<file path="config.mk">
export PLATFORM = ihp-sg13g2
export DESIGN_NAME = snake_head_stepper
export DESIGN_NICKNAME = d
export VERILOG_FILES = /design/src/rtl/snake_head_stepper_pkg.sv /design/src/rtl/snake_head_stepper_tick_divider.sv /design/src/rtl/snake_head_stepper.sv
export SDC_FILE = /design/constraint.sdc
export NUM_CORES = 1
export LEC_CHECK = 0
export BUFFER_PORTS_ARGS = -buffer_cell sg13g2_buf_4
export CAP_MARGIN = 20
export CORE_MARGIN = 18
export CORE_UTILIZATION = 54
export CTS_CLUSTER_SIZE = 4
export DETAILED_ROUTE_END_ITERATION = 7
export PLACE_DENSITY = 0.79
export SETUP_SLACK_MARGIN = 0.1
export SLEW_MARGIN = 20
export SYNTH_ARGS = -nofsm -noshare
export SYNTH_HDL_FRONTEND = slang
export SYNTH_SLANG_ARGS = --single-unit
export TNS_END_PERCENT = 10
</file>
<file path="constraint.sdc">
create_clock -name clk -period 1.19 [get_ports clk]
set_clock_uncertainty 0.05 [all_clocks]
set_input_delay 0.119 -clock clk [delete_from_list [all_inputs] [get_ports clk]]
set_output_delay 0.119 -clock clk [all_outputs]
set_load 0.05 [all_outputs]
</file>
<file path="src/rtl/snake_head_stepper_pkg.sv">
// Shared definitions for the snake head stepper:
// direction codes, FSM state codes and the opposite-direction helper.
package snake_head_stepper_pkg;

  typedef logic [1:0] dir_t;

  localparam dir_t TOP_DIR   = 2'b00;
  localparam dir_t RIGHT_DIR = 2'b01;
  localparam dir_t DOWN_DIR  = 2'b10;
  localparam dir_t LEFT_DIR  = 2'b11;

  localparam logic [1:0] ST_IDLE  = 2'd0;
  localparam logic [1:0] ST_RUN   = 2'd1;
  localparam logic [1:0] ST_PAUSE = 2'd2;

  // Opposite headings differ only in the upper bit.
  function automatic dir_t opposite(input dir_t d);
    return d ^ 2'b10;
  endfunction

endpackage

</file>
<file path="src/rtl/snake_head_stepper_tick_divider.sv">
// tick_divider: counts enabled cycles, pulses tick on the wrap.
// Ports: clk, rst_n, en (count), clr (sync clear), tick (1-cycle pulse).
module tick_divider #(
  parameter int TICK_DIV = 2_500_000
) (
  input  logic clk,
  input  logic rst_n,
  input  logic en,
  input  logic clr,
  output logic tick
);

  localparam int CW = (TICK_DIV > 2) ? $clog2(TICK_DIV) : 1;
  localparam logic [CW-1:0] LAST = CW'(TICK_DIV - 1);

  logic [CW-1:0] cnt_q;
  logic [CW-1:0] cnt_d;

  // clr wins over en so a clearing cycle never emits a tick.
  always_comb begin
    cnt_d = cnt_q;
    tick  = 1'b0;
    if (clr) begin
      cnt_d = '0;
    end else if (en) begin
      if (cnt_q == LAST) begin
        cnt_d = '0;
        tick  = 1'b1;
      end else begin
        cnt_d = cnt_q + 1'b1;
      end
    end
  end

  always_ff @(posedge clk or negedge rst_n) begin
    if (!rst_n) cnt_q <= '0;
    else        cnt_q <= cnt_d;
  end

endmodule

</file>
<file path="src/rtl/snake_head_stepper.sv">
// Snake head stepper: game-speed timer, heading with reversal reject,
// toroidal head coordinates. Inputs: direction, run, restart.
// Outputs (all registered): head_x, head_y, heading, step, state.
module snake_head_stepper
  import snake_head_stepper_pkg::*;
#(
  parameter int GRID_W   = 40,
  parameter int GRID_H   = 30,
  parameter int TICK_DIV = 2_500_000,
  parameter int START_X  = 20,
  parameter int START_Y  = 15,
  localparam int XW = $clog2(GRID_W),
  localparam int YW = $clog2(GRID_H)
) (
  input  logic          clk,
  input  logic          rst_n,
  input  logic [1:0]    direction,
  input  logic          run,
  input  logic          restart,
  output logic [XW-1:0] head_x,
  output logic [YW-1:0] head_y,
  output logic [1:0]    heading,
  output logic          step,
  output logic [1:0]    state
);

  localparam logic [XW-1:0] X0   = XW'(START_X);
  localparam logic [YW-1:0] Y0   = YW'(START_Y);
  localparam logic [XW-1:0] XMAX = XW'(GRID_W - 1);
  localparam logic [YW-1:0] YMAX = YW'(GRID_H - 1);

  logic [1:0]    state_q, state_d;
  logic [XW-1:0] x_q, x_d;
  logic [YW-1:0] y_q, y_d;
  dir_t          head_q, head_d;
  logic          step_q, step_d;
  logic          tick;
  logic          cnt_en;
  logic          cnt_clr;

  assign cnt_en  = (state_q == ST_RUN);
  assign cnt_clr = restart || (state_q == ST_IDLE);

  tick_divider #(
    .TICK_DIV (TICK_DIV)
  ) u_tick (
    .clk   (clk),
    .rst_n (rst_n),
    .en    (cnt_en),
    .clr   (cnt_clr),
    .tick  (tick)
  );

  always_comb begin
    state_d = state_q;
    unique case (state_q)
      ST_IDLE:  if (run)  state_d = ST_RUN;
      ST_RUN:   if (!run) state_d = ST_PAUSE;
      ST_PAUSE: if (run)  state_d = ST_RUN;
      default:            state_d = ST_IDLE;
    endcase
    if (restart) state_d = ST_IDLE;
  end

  // The move uses the heading latched in this same step.
  always_comb begin
    head_d = head_q;
    x_d    = x_q;
    y_d    = y_q;
    step_d = 1'b0;
    if (restart) begin
      head_d = TOP_DIR;
      x_d    = X0;
      y_d    = Y0;
    end else if (tick) begin
      step_d = 1'b1;
      if (direction != opposite(head_q)) head_d = direction;
      unique case (head_d)
        TOP_DIR:   y_d = (y_q == '0)   ? YMAX : y_q - 1'b1;
        DOWN_DIR:  y_d = (y_q == YMAX) ? '0   : y_q + 1'b1;
        LEFT_DIR:  x_d = (x_q == '0)   ? XMAX : x_q - 1'b1;
        RIGHT_DIR: x_d = (x_q == XMAX) ? '0   : x_q + 1'b1;
        default:   ;
      endcase
    end
  end

  always_ff @(posedge clk or negedge rst_n) begin
    if (!rst_n) begin
      state_q <= ST_IDLE;
      x_q     <= X0;
      y_q     <= Y0;
      head_q  <= TOP_DIR;
      step_q  <= 1'b0;
    end else begin
      state_q <= state_d;
      x_q     <= x_d;
      y_q     <= y_d;
      head_q  <= head_d;
      step_q  <= step_d;
    end
  end

  assign head_x  = x_q;
  assign head_y  = y_q;
  assign heading = head_q;
  assign step    = step_q;
  assign state   = state_q;

endmodule

</file>
======== Word level (Yosys, flattened, before mapping) ========
Index checks and enable logic that the tools add are counted.
storage, ports and cells
  flip-flop bits (word level) ............. 38
  bits of input ports ..................... 6
  output and inout bits ................... 16
  word-level logic and storage cells ...... 63
cells by class
  $add $sub $neg .......................... 5
  equal/unequal tests ..................... 11
  muxes and demuxes ....................... 27
  bitwise gates (word level) .............. 1
  reductions and logical operators ........ 13
operator list
  operator                                          count
  two-way mux 22 bit                                3
  two-way mux 6 bit                                 4
  adder 22 x 1 -> 22 bit, second input constant     1
  == test 22 bit, second input constant             1
  two-way mux 5 bit                                 4
  two-way mux 2 bit                                 8
  case mux 6 bit (2 select lines)                   1
  case mux 5 bit (2 select lines)                   1
  adder 6 x 1 -> 6 bit, second input constant       1
  == test 2 bit, second input constant              3
  == test 6 bit, second input constant              1
  logical NOT 6 bit                                 1
  AND reduction 2 bit                               3
  nonzero test 3 bit                                2
  subtractor 6 x 1 -> 6 bit, second input constant  1
  adder 5 x 1 -> 5 bit, second input constant       1
  == test 5 bit, second input constant              1
  logical NOT 5 bit                                 1
  two-way mux 1 bit                                 5
  subtractor 5 x 1 -> 5 bit, second input constant  1
  == test 2 x 1 -> 1 bit, second input constant     2
  logical NOT 2 bit                                 2
  case mux 2 bit (2 select lines)                   1
  nonzero test 2 bit                                2
  other kinds (6)                                   6

======== Depth between registers and ports, before layout ========
Gate-level depths: netlist of the first run.
  word-level depth ........................ 10
  mapped depth ............................ 7
  depth with buffers taken out ............ 5

======== Hierarchy ========
A second synthesis of the first run with hierarchy kept.
unflattened totals
  cell total of the unflattened synthesis .. 261
  area, all modules ....................... 4,055.1 sq um
by module, submodules not included
  module              instances  cells each  area each (sq um)
  tick_divider        1          127         2,124.7
  snake_head_stepper  1          134         1,930.4

======== Least setup slack after synthesis of the first run ========
Ideal clock, no wire load.
  kind .................................... flip-flop to flip-flop
  start ................................... reg state_q[0] (netlist: state[0])
  end ..................................... reg y_q[3] (netlist: head_y[3])
  setup time .............................. 0.126 ns
  arrival time ............................ 1.229 ns
  data required time ...................... 1.014 ns
  slack ................................... -0.215 ns
  cell stages (with the launch flop) ...... 7
  buffers on the path ..................... 1
  period minus slack after synthesis ...... 1.405 ns
  cells stage by stage .................... dfrbpq_1 > buf_2 > nand2b_1 > nor2_1 > nand4_1 > a221oi_1 > nor2b_1
between the ends
  cells in the longest elaborated chain, start to end .. 5
  elaborated cells on any way between the ends .. 7
ends and longest elaborated chain
  item                                                                RTL line                                                         RTL
  from (decl)                                                         snake_head_stepper.sv:32                                         logic [1:0] state_q, state_d;
  from (signal assigned)                                              snake_head_stepper.sv:96                                         state_q <= state_d;
  == test 2 x 1 -> 1 bit / logical NOT 2 bit (equally long branches)  snake_head_stepper.sv:41, snake_head_stepper.sv:42
  two-way mux 1 bit / logical OR 1 bit (equally long branches)        snake_head_stepper_tick_divider.sv:25, snake_head_stepper.sv:42
  two-way mux 1 bit *                                                 snake_head_stepper_tick_divider.sv:23                            if (clr) begin
  nonzero test 2 bit (no line) *                                      n/a
  AND reduction 2 bit (no line) *                                     n/a
  to (signal assigned)                                                snake_head_stepper.sv:98                                         y_q <= y_d;
  to (decl)                                                           snake_head_stepper.sv:34                                         logic [YW-1:0] y_q, y_d;
Mark *: on every way between the ends. The rest lies on a longest branch, timed or not.
A chain may end at the register's enable or synchronous reset.

======== Worst setup path after layout of the first run ========
  start ................................... reg u_tick.cnt_q[11]
  end ..................................... reg x_q[2] (netlist: head_x[2])
between the ends
  cells in the longest elaborated chain, start to end .. 6
ends and longest elaborated chain
  item                           RTL line                               RTL
  from (decl)                    snake_head_stepper_tick_divider.sv:16  logic [CW-1:0] cnt_q;
  from (signal assigned)         snake_head_stepper_tick_divider.sv:37  else cnt_q <= cnt_d;
  == test 22 bit                 snake_head_stepper_tick_divider.sv:26  if (cnt_q == LAST) begin
  two-way mux 1 bit              snake_head_stepper_tick_divider.sv:26
  two-way mux 1 bit              snake_head_stepper_tick_divider.sv:25  end else if (en) begin
  two-way mux 1 bit              snake_head_stepper_tick_divider.sv:23
  nonzero test 2 bit (no line)   n/a
  AND reduction 2 bit (no line)  n/a
  to (signal assigned)           snake_head_stepper.sv:91               x_q <= X0;
  to (signal assigned)           snake_head_stepper.sv:97               x_q <= x_d;
  to (decl)                      snake_head_stepper.sv:33               logic [XW-1:0] x_q, x_d;
No other way between the ends.

==> reports/qor.yml, run 1 <==
status:
  status: "finished with violations"
  violations: "negative setup slack"
floorplan:
  die_w_um: 127
  std_cell_rows: 23
  initial_utilization: 0.569
  dieArea_um2: 16200
  core_area_um2: 7890
  n_tap_cell: 0
  num_io_pins: 22
  die_h_um: 127
layout:
  diodes: 0
  fin_util: 0.734
  final-seq-area_um2: 1890
  instances_no_fill: 431
  nets: 432
  areaGrowthSynthToFinish_pct: 28.9
  num-fill-cells: 369
  final_area_um2: 5790
  final_layout_size_suffix_gt1_frac: 0.213
  multi_input_area_um2: 2480
pwr:
  p_leak_nw: 164
  peakVddDrop_mv: 4.90
  netSwitchingFraction: 0.155
  power_mw: 2.49
  power_frac_clock: 0.256
  power_switching_mw: 0.385
  seq_power_share: 0.697
  p_per_area_nw_per_um2: 430
  power.internal_mw: 2.10
  combPwrFrac: 0.047
global_route:
  grt_start_max_net_pins: 9
  grt-ovfl-total: 0
  antenna_found_initial: 0
  track_usage: 0.0891
  grt_pass1_vias: 2623
  grt_pass1_wl_mm: 16.0
critical_path:
  path_common_cell: "buf_1"
  start_kind: "flop"
  cp.arrival_ns: 1.39
  cp_slowest_cell: "dfrbpq_2"
  crit_path_end_kind: "flop"
  cp_cell_sequence: "buf_2 -> nand2b_1 -> nor4_2 -> buf_1 -> nand4_1 -> buf_4 -> buf_1 -> o21ai_1 -> a21oi_1"
  critPathMaxFanout: 6
  crit_required_ns: 1.25
  critical-path-max-stage-delay_ns: 0.20
  crit_type: "reg2reg"
synthesis:
  ys_seq_elements: 38
  synthDistinctLibCells: 34
  netlist_area_um2: 4490
  yosysWarnings: 1
  syn_nets: 316
  syn_avg_cell_area_um2: 14.5
  synth_cells: 310
  ys_seq_area_frac: 0.415
placement:
  io_buffers: 21
  placed_area_um2: 5350
  place_ws_ns: -0.0886
  dpl.hpwl_mm: 7.50
  gp_routability_congestion: 0.447
  place_inst: 401
clock_tree:
  path_clk_slew_ns: 0.04
  cts_buffers: 9
  clk-insertion-delay-late_ns: 0.23
  cts_max_path_buffers: 2
  h-tree-depth: 3
  cts-root-buf: "buf_4"
  cts_tree: "done"
  cts.sinks: 38
hold_path:
  hold_path_class: "in2async"
routing:
  finalWirelength_mm: 9.98
  drtIter0Drc: 233
  ant_nets: 0
  via_per_inst: 6.48
  firstDrtPassIters: 4
  wire_per_inst_um: 23.2
  drc: 0
  vias: 2794
sta:
  drv_fanout: 0
  slew_headroom: 0.896
  rsz0062_at_grt: "true"
  fin_crit_sh: 1.12
  clock.fmax_mhz: 752
  timing.hold.ws_ns: 0.0451
  min_period_ns: 1.33
  tightest_slew_ns: 0.262
  tns_ns: -1.54
  fin_ws_ns: -0.141
  finalSetupViolCount: 20
  slew_violations: 0
  finalHoldViolCount: 0
flow_run:
  maxCapViolCount: 0
==> power by group through the flow <==
stage / Combinational, mW / Clock [mW] / Sequential, mW
2_1_floorplan: 0.0460 / 0 / 1.76
3_3_place_gp: 0.107 / 0 / 1.75
3_5_place_dp: 0.109 / 0 / 1.75
4_1_cts: 0.113 / 0.651 / 1.73
5_1_grt: 0.129 / 0.704 / 1.73
6_report: 0.118 / 0.636 / 1.73
==> sequential cells by signal, indices dropped and copies added (netlist names) <==
register,flops
u_tick.cnt_q,22
head_x,6
head_y,5
heading,2
state,2
step,1
==> per-layer routing <==
layer,part of all wire,vias up,routed length [um],track usage
Metal1,-,1366,-,-
Metal2,0.54,1276,5380,0.252
Metal3,0.39,152,3850,0.119
Metal4,0.076,0,757,0.00267
Metal5,0,-,0,0
==> cell families (layout without fill, tap and decap cells) <==
kind of cell	after synthesis	in the layout	share of synthesized area
multiplexers	10	10	0.0408
flip-flops	38	38	0.415
AO/OA/AOI/OAI	53	53	0.118
XOR/XNOR	13	13	0.0420
buffers and inverters	36	157	0.0497
AND/OR/NAND/NOR	160	160	0.334
==> cells in the final DEF, fill, tap and decap left out, types with 6 or more instances in the layout <==
| master | count |
|---|---|
| nand4_1 | 18 |
| inv_1 | 25 |
| o21ai_1 | 23 |
| nand2_1 | 25 |
| buf_1 | 75 |
| mux2_1 | 9 |
| a221oi_1 | 6 |
| nand2b_1 | 7 |
| dfrbpq_1 | 25 |
| nor4_1 | 6 |
| nor2_2 | 8 |
| xnor2_1 | 8 |
| nand3_1 | 20 |
| nor3_1 | 11 |
| buf_4 | 35 |
| nor2_1 | 24 |
| dfrbpq_2 | 13 |
| a21oi_1 | 16 |
| buf_2 | 19 |
==> Yosys cell counts <==
library cell  number  area [um2]
nor4_2             2        43.5
nor3_1            12         109
nor3_2             1        16.3
nand2_2            1        10.9
o21ai_1           23         209
or2_1              5        45.4
dfrbpq_1          38        1860
nand3b_1           3        38.1
inv_1             23         125
a21oi_1           17         154
nand2_1           27         196
xor2_1             5        72.6
nand3_1           20         181
buf_1             11        79.8
a221oi_1           6        87.1
nor2_2             1        10.9
and3_1             4        50.8
a22oi_1            4        43.4
or4_1              3        43.5
buf_2              2        18.1
and4_2             1        16.3
and2_1             5        45.4
a21o_1             3        38.1
nand4_1           18         196
and4_1             1        14.5
or3_1              3        38.1
nor2b_1            6        54.4
mux2_1             9         163
nand2b_1           7        63.5
xnor2_1            8         116
nor2_1            31         225
nor4_1             8        87.1
mux2_2             1        20.0
nand2b_2           1        14.5
==> final cells by class <==
type / count / share of cell area
clock buffers: 14 / 0.0288
clock inverters: 2 / 0.00188
inverters: 23 / 0.0216
multi-input cells: 236 / 0.428
flip-flops and latches: 38 / 0.326
repair buffers: 118 / 0.194
==> path summary, 6_finish.rpt <==
check,from,end,slack (ns),cells after the start
min,rst_n,u_tick.cnt_q[17],0.05,1
max in group asynchronous,rst_n,head_y[3],0.61,3
max reg2reg,u_tick.cnt_q[11],head_x[2],-0.14,9
max,u_tick.cnt_q[11],head_x[2],-0.14,9
min reg2reg,head_x[2],head_x[2],0.31,2
min in group clk,direction[1],heading[1],0.11,4
==> critical path, delay by kind of cell, from the launching register on <==
family                 cells  cell delay [ns]
AND/OR/NAND/NOR            3             0.40
buffers and inverters      4             0.39
flip-flops                 1             0.20
AO/OA/AOI/OAI              2             0.17
==> repair_timing <==
item	in CTS	in global routing
pin swaps	29	11
setup buffers	11	2
hold buffers	1	0
resized for setup	20	15
gates cloned	0	0
hold endpoints to repair	2	0
endpoints found under the setup margin	33	35
No activity file was read; power rests on OpenSTA's default activity.
==> run 2: changes to the inputs <==
CORE_UTILIZATION = 53   (was 54)
SKIP_LAST_GASP = 1   (was default)
SLEW_MARGIN = 15   (was 20)
SYNTH_HIERARCHICAL = 1   (was default)
==> run 2 against run 1 <==
  * The flow still finishes with violations (negative setup slack)
  * Sequential power about the same
  * Flip-flop and latch count unchanged
  * Worst setup slack lost 0.25 ns
  * Fmax is 16% lower
  * Worst hold slack improved by 0.0062 ns
  * Combinational power is 16% lower
  * Clock power fell by 2%
  * Critical path depth stayed put
  * Synthesized cell count shrank 16%
  * Via count is 24% lower
  * Largest cell class unchanged
==> reports/qor.yml, run 2 <==
critical_path:
  crit_start: "u_tick/cnt_q[14]"
  start_kind: "flop"
  crit_path_end_kind: "flop"
  cp_cell_sequence: "nor4_2 -> nand4_1 -> or4_1 -> nor3_2 -> and2_2 -> nand3_1 -> mux2_1 -> xnor2_1 -> nor2_1"
  critical-path-max-stage-delay_ns: 0.22
  critPathMaxFanout: 5
  endpoint: "head_x[2]"
  rr_worst_depth: 9
  crit_required_ns: 1.24
  rrSetupSlack_ns: -0.39
  r2r_start: "u_tick/cnt_q[14]"
  crit_type: "reg2reg"
  cp.arrival_ns: 1.63
  rr_endpoint: "head_x[2]"
  cp_slowest_cell: "or4_1"
layout:
  largest_reg_flops: 22
  diodes: 0
  num-fill-cells: 357
  mostFrequentLayoutCells: "buf_1, nor2_1, buf_4, dfrbpq_1"
  final_common_cell: "buf_1"
  areaGrowthSynthToFinish_pct: 25.1
  fin_util: 0.702
  regMostFlops: "u_tick/cnt_q"
  nets: 363
  final_layout_size_suffix_gt1_frac: 0.163
global_route:
  grt_pass1_vias: 2114
  antenna_found_initial: 0
  grt-ovfl-total: 0
  grt_pass1_wl_mm: 12.6
  grt_start_max_net_pins: 9
  track_usage: 0.0717
pwr:
  p_leak_nw: 161
  peakVddDrop_mv: 13.0
  power_mw: 2.45
  p_per_area_nw_per_um2: 484
placement:
  gp_routability_congestion: 0.486
  dpl.hpwl_mm: 5.75
  io_buffers: 21
synthesis:
  synth_most_common_cell: "dfrbpq_1"
  yosysWarnings: 4
  syn_avg_cell_area_um2: 15.5
  synth_top_cell_by_area: "dfrbpq_1"
  synthDistinctLibCells: 31
  netlist_area_um2: 4060
  synth_top_area_frac: 0.459
  ys_seq_area_frac: 0.459
  yosys-top-cells-count: "dfrbpq_1, nor2_1, nand2_1, nand3_1, inv_1"
  synth_area_leaders: "dfrbpq_1, nor2_1, xor2_1"
  syn_nets: 267
  synth_cells: 261
  ys_seq_elements: 38
  synth_ff_type: "dfrbpq_1"
clock_tree:
  clk-insertion-delay-late_ns: 0.23
  cts-root-buf: "buf_4"
  path_clk_slew_ns: 0.04
  h-tree-depth: 3
  cts_buffers: 9
  cts.sinks: 38
  cts_max_path_buffers: 2
  cts_tree: "done"
sta:
  min_period_ns: 1.58
  slew_headroom: 0.909
  drv_fanout: 0
  slew_violations: 0
  finalHoldViolCount: 0
  fin_crit_sh: 1.33
  clock.fmax_mhz: 634
  fin_ws_ns: -0.388
  tightest_slew_ns: 0.228
  rsz0062_at_grt: "true"
  finalSetupViolCount: 29
flow_run:
  maxCapViolCount: 0
floorplan:
  std_cell_rows: 22
  initial_utilization: 0.561
  dieArea_um2: 15200
  die_h_um: 123
  n_tap_cell: 0
  core_area_um2: 7220
  num_io_pins: 22
  die_w_um: 123
routing:
  via_per_inst: 5.89
  drtIter0Drc: 170
  ant_nets: 0
  finalWirelength_mm: 7.52
  wire_per_inst_um: 20.8
  firstDrtPassIters: 4
  vias: 2132
  drc: 0
status:
  status: "finished with violations"
  violations: "negative setup slack"
hold_path:
  hold_path_class: "in2async"
run 2: worst min path at each step:
stage	start	endpoint	slack (ns)	cells past startpoint
finish	rst_n	heading[1]	0.05	1
global route	rst_n	heading[1]	0.03	1
CTS	rst_n	heading[1]	0.05	1
detailed placement	run	state[1]	0.21	2
global placement	run	state[1]	0.21	2
floorplan	run	state[1]	0.13	1
run 2: worst max-delay path: cells and delay by family, from the launching register on:
kind / cells / cell delay [ns]
XOR/XNOR: 1 / 0.10
AND/OR/NAND/NOR: 7 / 0.98
multiplexers: 1 / 0.14
flip-flops: 1 / 0.19
run 2: cell type report:
type,count,area [um2],area share
multi-input cells,197,2060,0.405
clock buffers,14,167,0.0329
inverters,17,92.5,0.0182
repair buffers,94,869,0.171
flip-flops and latches,38,1880,0.370
clock inverters,2,10.9,0.00215
run 2: power by group:
part | internal, mW | total, mW | switching [mW]
sequential | 1.73 | 1.73 | 0.00141
combinational | 0.0355 | 0.0994 | 0.0639
clock | 0.329 | 0.625 | 0.296
run 2: per-layer routing:
metal   GRT usage  wire length (um)  up-vias
Metal1          -                 -     1124
Metal4    0.00122               327        0
Metal5          0                 0        -
Metal2      0.198              4210      928
Metal3      0.100              2980       80
run 2: repair_timing:
item,4_1_cts,5_1_grt
hold endpoints to repair,2,0
setup buffers,5,2
resized for setup,6,4
hold buffers,1,0
pin swaps,4,3
endpoints found under the setup margin,31,31
gates cloned,0,0
run 2: stage by stage:
stage / instance area (um2) / worst slack (ns) / cells / hold slack, ns / TNS [ns]
floorplan: 4080 / -0.390 / 261 / 0.127 / -4.41
global placement: 4790 / -0.349 / 338 / 0.206 / -4.18
detailed placement: 4790 / -0.438 / 338 / 0.206 / -5.36
CTS: 5050 / -0.382 / 360 / 0.0454 / -5.17
global route: 5070 / -0.538 / 362 / 0.0302 / -8.25
finish: 5070 / -0.388 / 362 / 0.0513 / -5.22
run 2: cells by family after synthesis:
| family | Yosys count | synth area share |
|---|---|---|
| buffers and inverters | 26 | 0.0425 |
| multiplexers | 6 | 0.0282 |
| XOR/XNOR | 26 | 0.0931 |
| AND/OR/NAND/NOR | 131 | 0.295 |
| flip-flops | 38 | 0.459 |
| AO/OA/AOI/OAI | 34 | 0.0819 |
==> run 3: changes to the inputs <==
REMOVE_ABC_BUFFERS = 1   (was default)
==> run 3 against run 2 <==
  * The flow still finishes with violations (negative setup slack)
  * Non-clock buffer count shrank 5
  * Via count shrank 4.3%
  * First-iteration DRC count shrank 51%
  * Global-route usage shrank 0.24 points
  * Flip-flop and latch count is the same
==> reports/qor.yml, run 3 (synthesis results as in run 2) <==
clock_tree:
  cts_max_path_buffers: 2
  cts_tree: "done"
  cts-root-buf: "buf_4"
  h-tree-depth: 3
  clk-insertion-delay-late_ns: 0.23
  cts.sinks: 38
  path_clk_slew_ns: 0.04
  cts_buffers: 9
global_route:
  grt_start_max_net_pins: 9
  antenna_found_initial: 0
  grt_pass1_vias: 2024
  grt-ovfl-total: 0
  grt_pass1_wl_mm: 12.1
  track_usage: 0.0693
critical_path:
  endpoint: "head_y[3]"
  crit_start: "u_tick/cnt_q[14]"
  critPathMaxFanout: 5
  rr_endpoint: "head_y[3]"
  cp_slowest_cell: "or4_1"
  rr_worst_depth: 10
  cp.arrival_ns: 1.59
  crit_type: "reg2reg"
  cp_top_family: "simple AND/OR/NAND/NOR gates"
  critical-path-max-stage-delay_ns: 0.20
  cp_cell_sequence: "nor4_2 -> nand4_1 -> or4_1 -> nor3_2 -> buf_2 -> nor2b_2 -> and2_2 -> nand3_1 -> a22oi_1 -> a21o_1"
  path_buf_inv: 1
  r2r_start: "u_tick/cnt_q[14]"
  rrSetupSlack_ns: -0.34
  crit_path_end_kind: "flop"
  crit_required_ns: 1.25
  cp_num_cells: 10
  start_kind: "flop"
placement:
  place_ws_ns: -0.505
  io_buffers: 21
  place_inst: 335
  gp_routability_congestion: 0.493
  dpl.hpwl_mm: 5.63
sta:
  clock.fmax_mhz: 653
  timing.hold.ws_ns: 0.0561
  slew_headroom: 0.910
  tightest_slew_ns: 0.225
  drv_fanout: 0
  min_period_ns: 1.53
  fin_ws_ns: -0.342
  rsz0062_at_grt: "true"
  tns_ns: -4.43
  finalSetupViolCount: 27
  fin_crit_sh: 1.29
  finalHoldViolCount: 0
  slew_violations: 0
floorplan:
  die_w_um: 123
  initial_utilization: 0.561
  num_io_pins: 22
  die_h_um: 123
  n_tap_cell: 0
  core_area_um2: 7220
  std_cell_rows: 22
  dieArea_um2: 15200
routing:
  drc: 0
  firstDrtPassIters: 4
  drtIter0Drc: 83
  wire_per_inst_um: 20.6
  finalWirelength_mm: 7.24
  via_per_inst: 5.80
  vias: 2040
  ant_nets: 0
flow_run:
  maxCapViolCount: 0
layout:
  num-fill-cells: 353
  multi_input_area_um2: 2060
  largest_reg_flops: 22
  nets: 358
  final_layout_size_suffix_gt1_frac: 0.153
  final_common_cell: "buf_1"
  instances_no_fill: 352
  areaGrowthSynthToFinish_pct: 23.1
  diodes: 0
  regMostFlops: "u_tick/cnt_q"
  mostFrequentLayoutCells: "buf_1, nor2_1, dfrbpq_1, buf_4"
  final-seq-area_um2: 1870
pwr:
  p_per_area_nw_per_um2: 477
  netSwitchingFraction: 0.142
  power_frac_clock: 0.234
  power_switching_mw: 0.337
  power.internal_mw: 2.04
  power_mw: 2.38
  peakVddDrop_mv: 4.36
  p_leak_nw: 164
  seq_power_share: 0.727
  combPwrFrac: 0.039
hold_path:
  hold_path_class: "in2async"
status:
  violations: "negative setup slack"
  status: "finished with violations"
-- run 3: worst min path at each step --
stage                     startpoint        end
after floorplan              restart  head_x[1]
after global placement           run   state[1]
after detailed placement         run   state[1]
after CTS                      rst_n  head_y[0]
after global routing           rst_n  head_y[0]
final                          rst_n  head_y[0]
-- run 3: worst register-to-register path: cells and delay by family (launching register included) --
| kind | cells | stage delay, ns |
|---|---|---|
| AO/OA/AOI/OAI | 2 | 0.19 |
| flip-flops | 1 | 0.19 |
| AND/OR/NAND/NOR | 7 | 0.89 |
| buffers and inverters | 1 | 0.11 |
-- run 3: repair_timing --
item | 4_1_cts | 5_1_grt
gates resized for setup | 7 | 4
setup buffers | 2 | 3
hold endpoints to repair | 2 | 0
hold buffers | 1 | 0
endpoints found under the setup margin | 30 | 32
pin swaps | 3 | 5
-- run 3: power groups by stage --
stage / combinational [mW] / sequential [mW] / clock (mW)
floorplan: 0.0287 / 1.76 / 0
global placement: 0.0911 / 1.75 / 0
detailed placement: 0.0918 / 1.75 / 0
CTS: 0.0947 / 1.73 / 0.575
global route: 0.105 / 1.73 / 0.621
finish: 0.0938 / 1.73 / 0.557
-- run 3: area by class of cell --
| type | instances | area share |
|---|---|---|
| clock inverter | 2 | 0.00218 |
| sequential | 38 | 0.374 |
| inverter | 17 | 0.0185 |
| multi-input combinational | 197 | 0.414 |
| timing repair buffer | 89 | 0.166 |
| clock buffer | 9 | 0.0262 |
-- run 3: routing by layer --
metal,global-route usage,wire length (um),vias up
Metal2,0.190,4030,871
Metal5,0,0,-
Metal4,0.00122,302,0
Metal1,-,-,1104
Metal3,0.0980,2910,65
-- run 3: stage by stage --
step | utilization | instance area [um2]
after detailed placement | 0.657 | 4750
final | 0.691 | 4990
after CTS | 0.685 | 4950
after floorplan | - | 3980
after global routing | 0.691 | 4990
after global placement | 0.657 | 4750
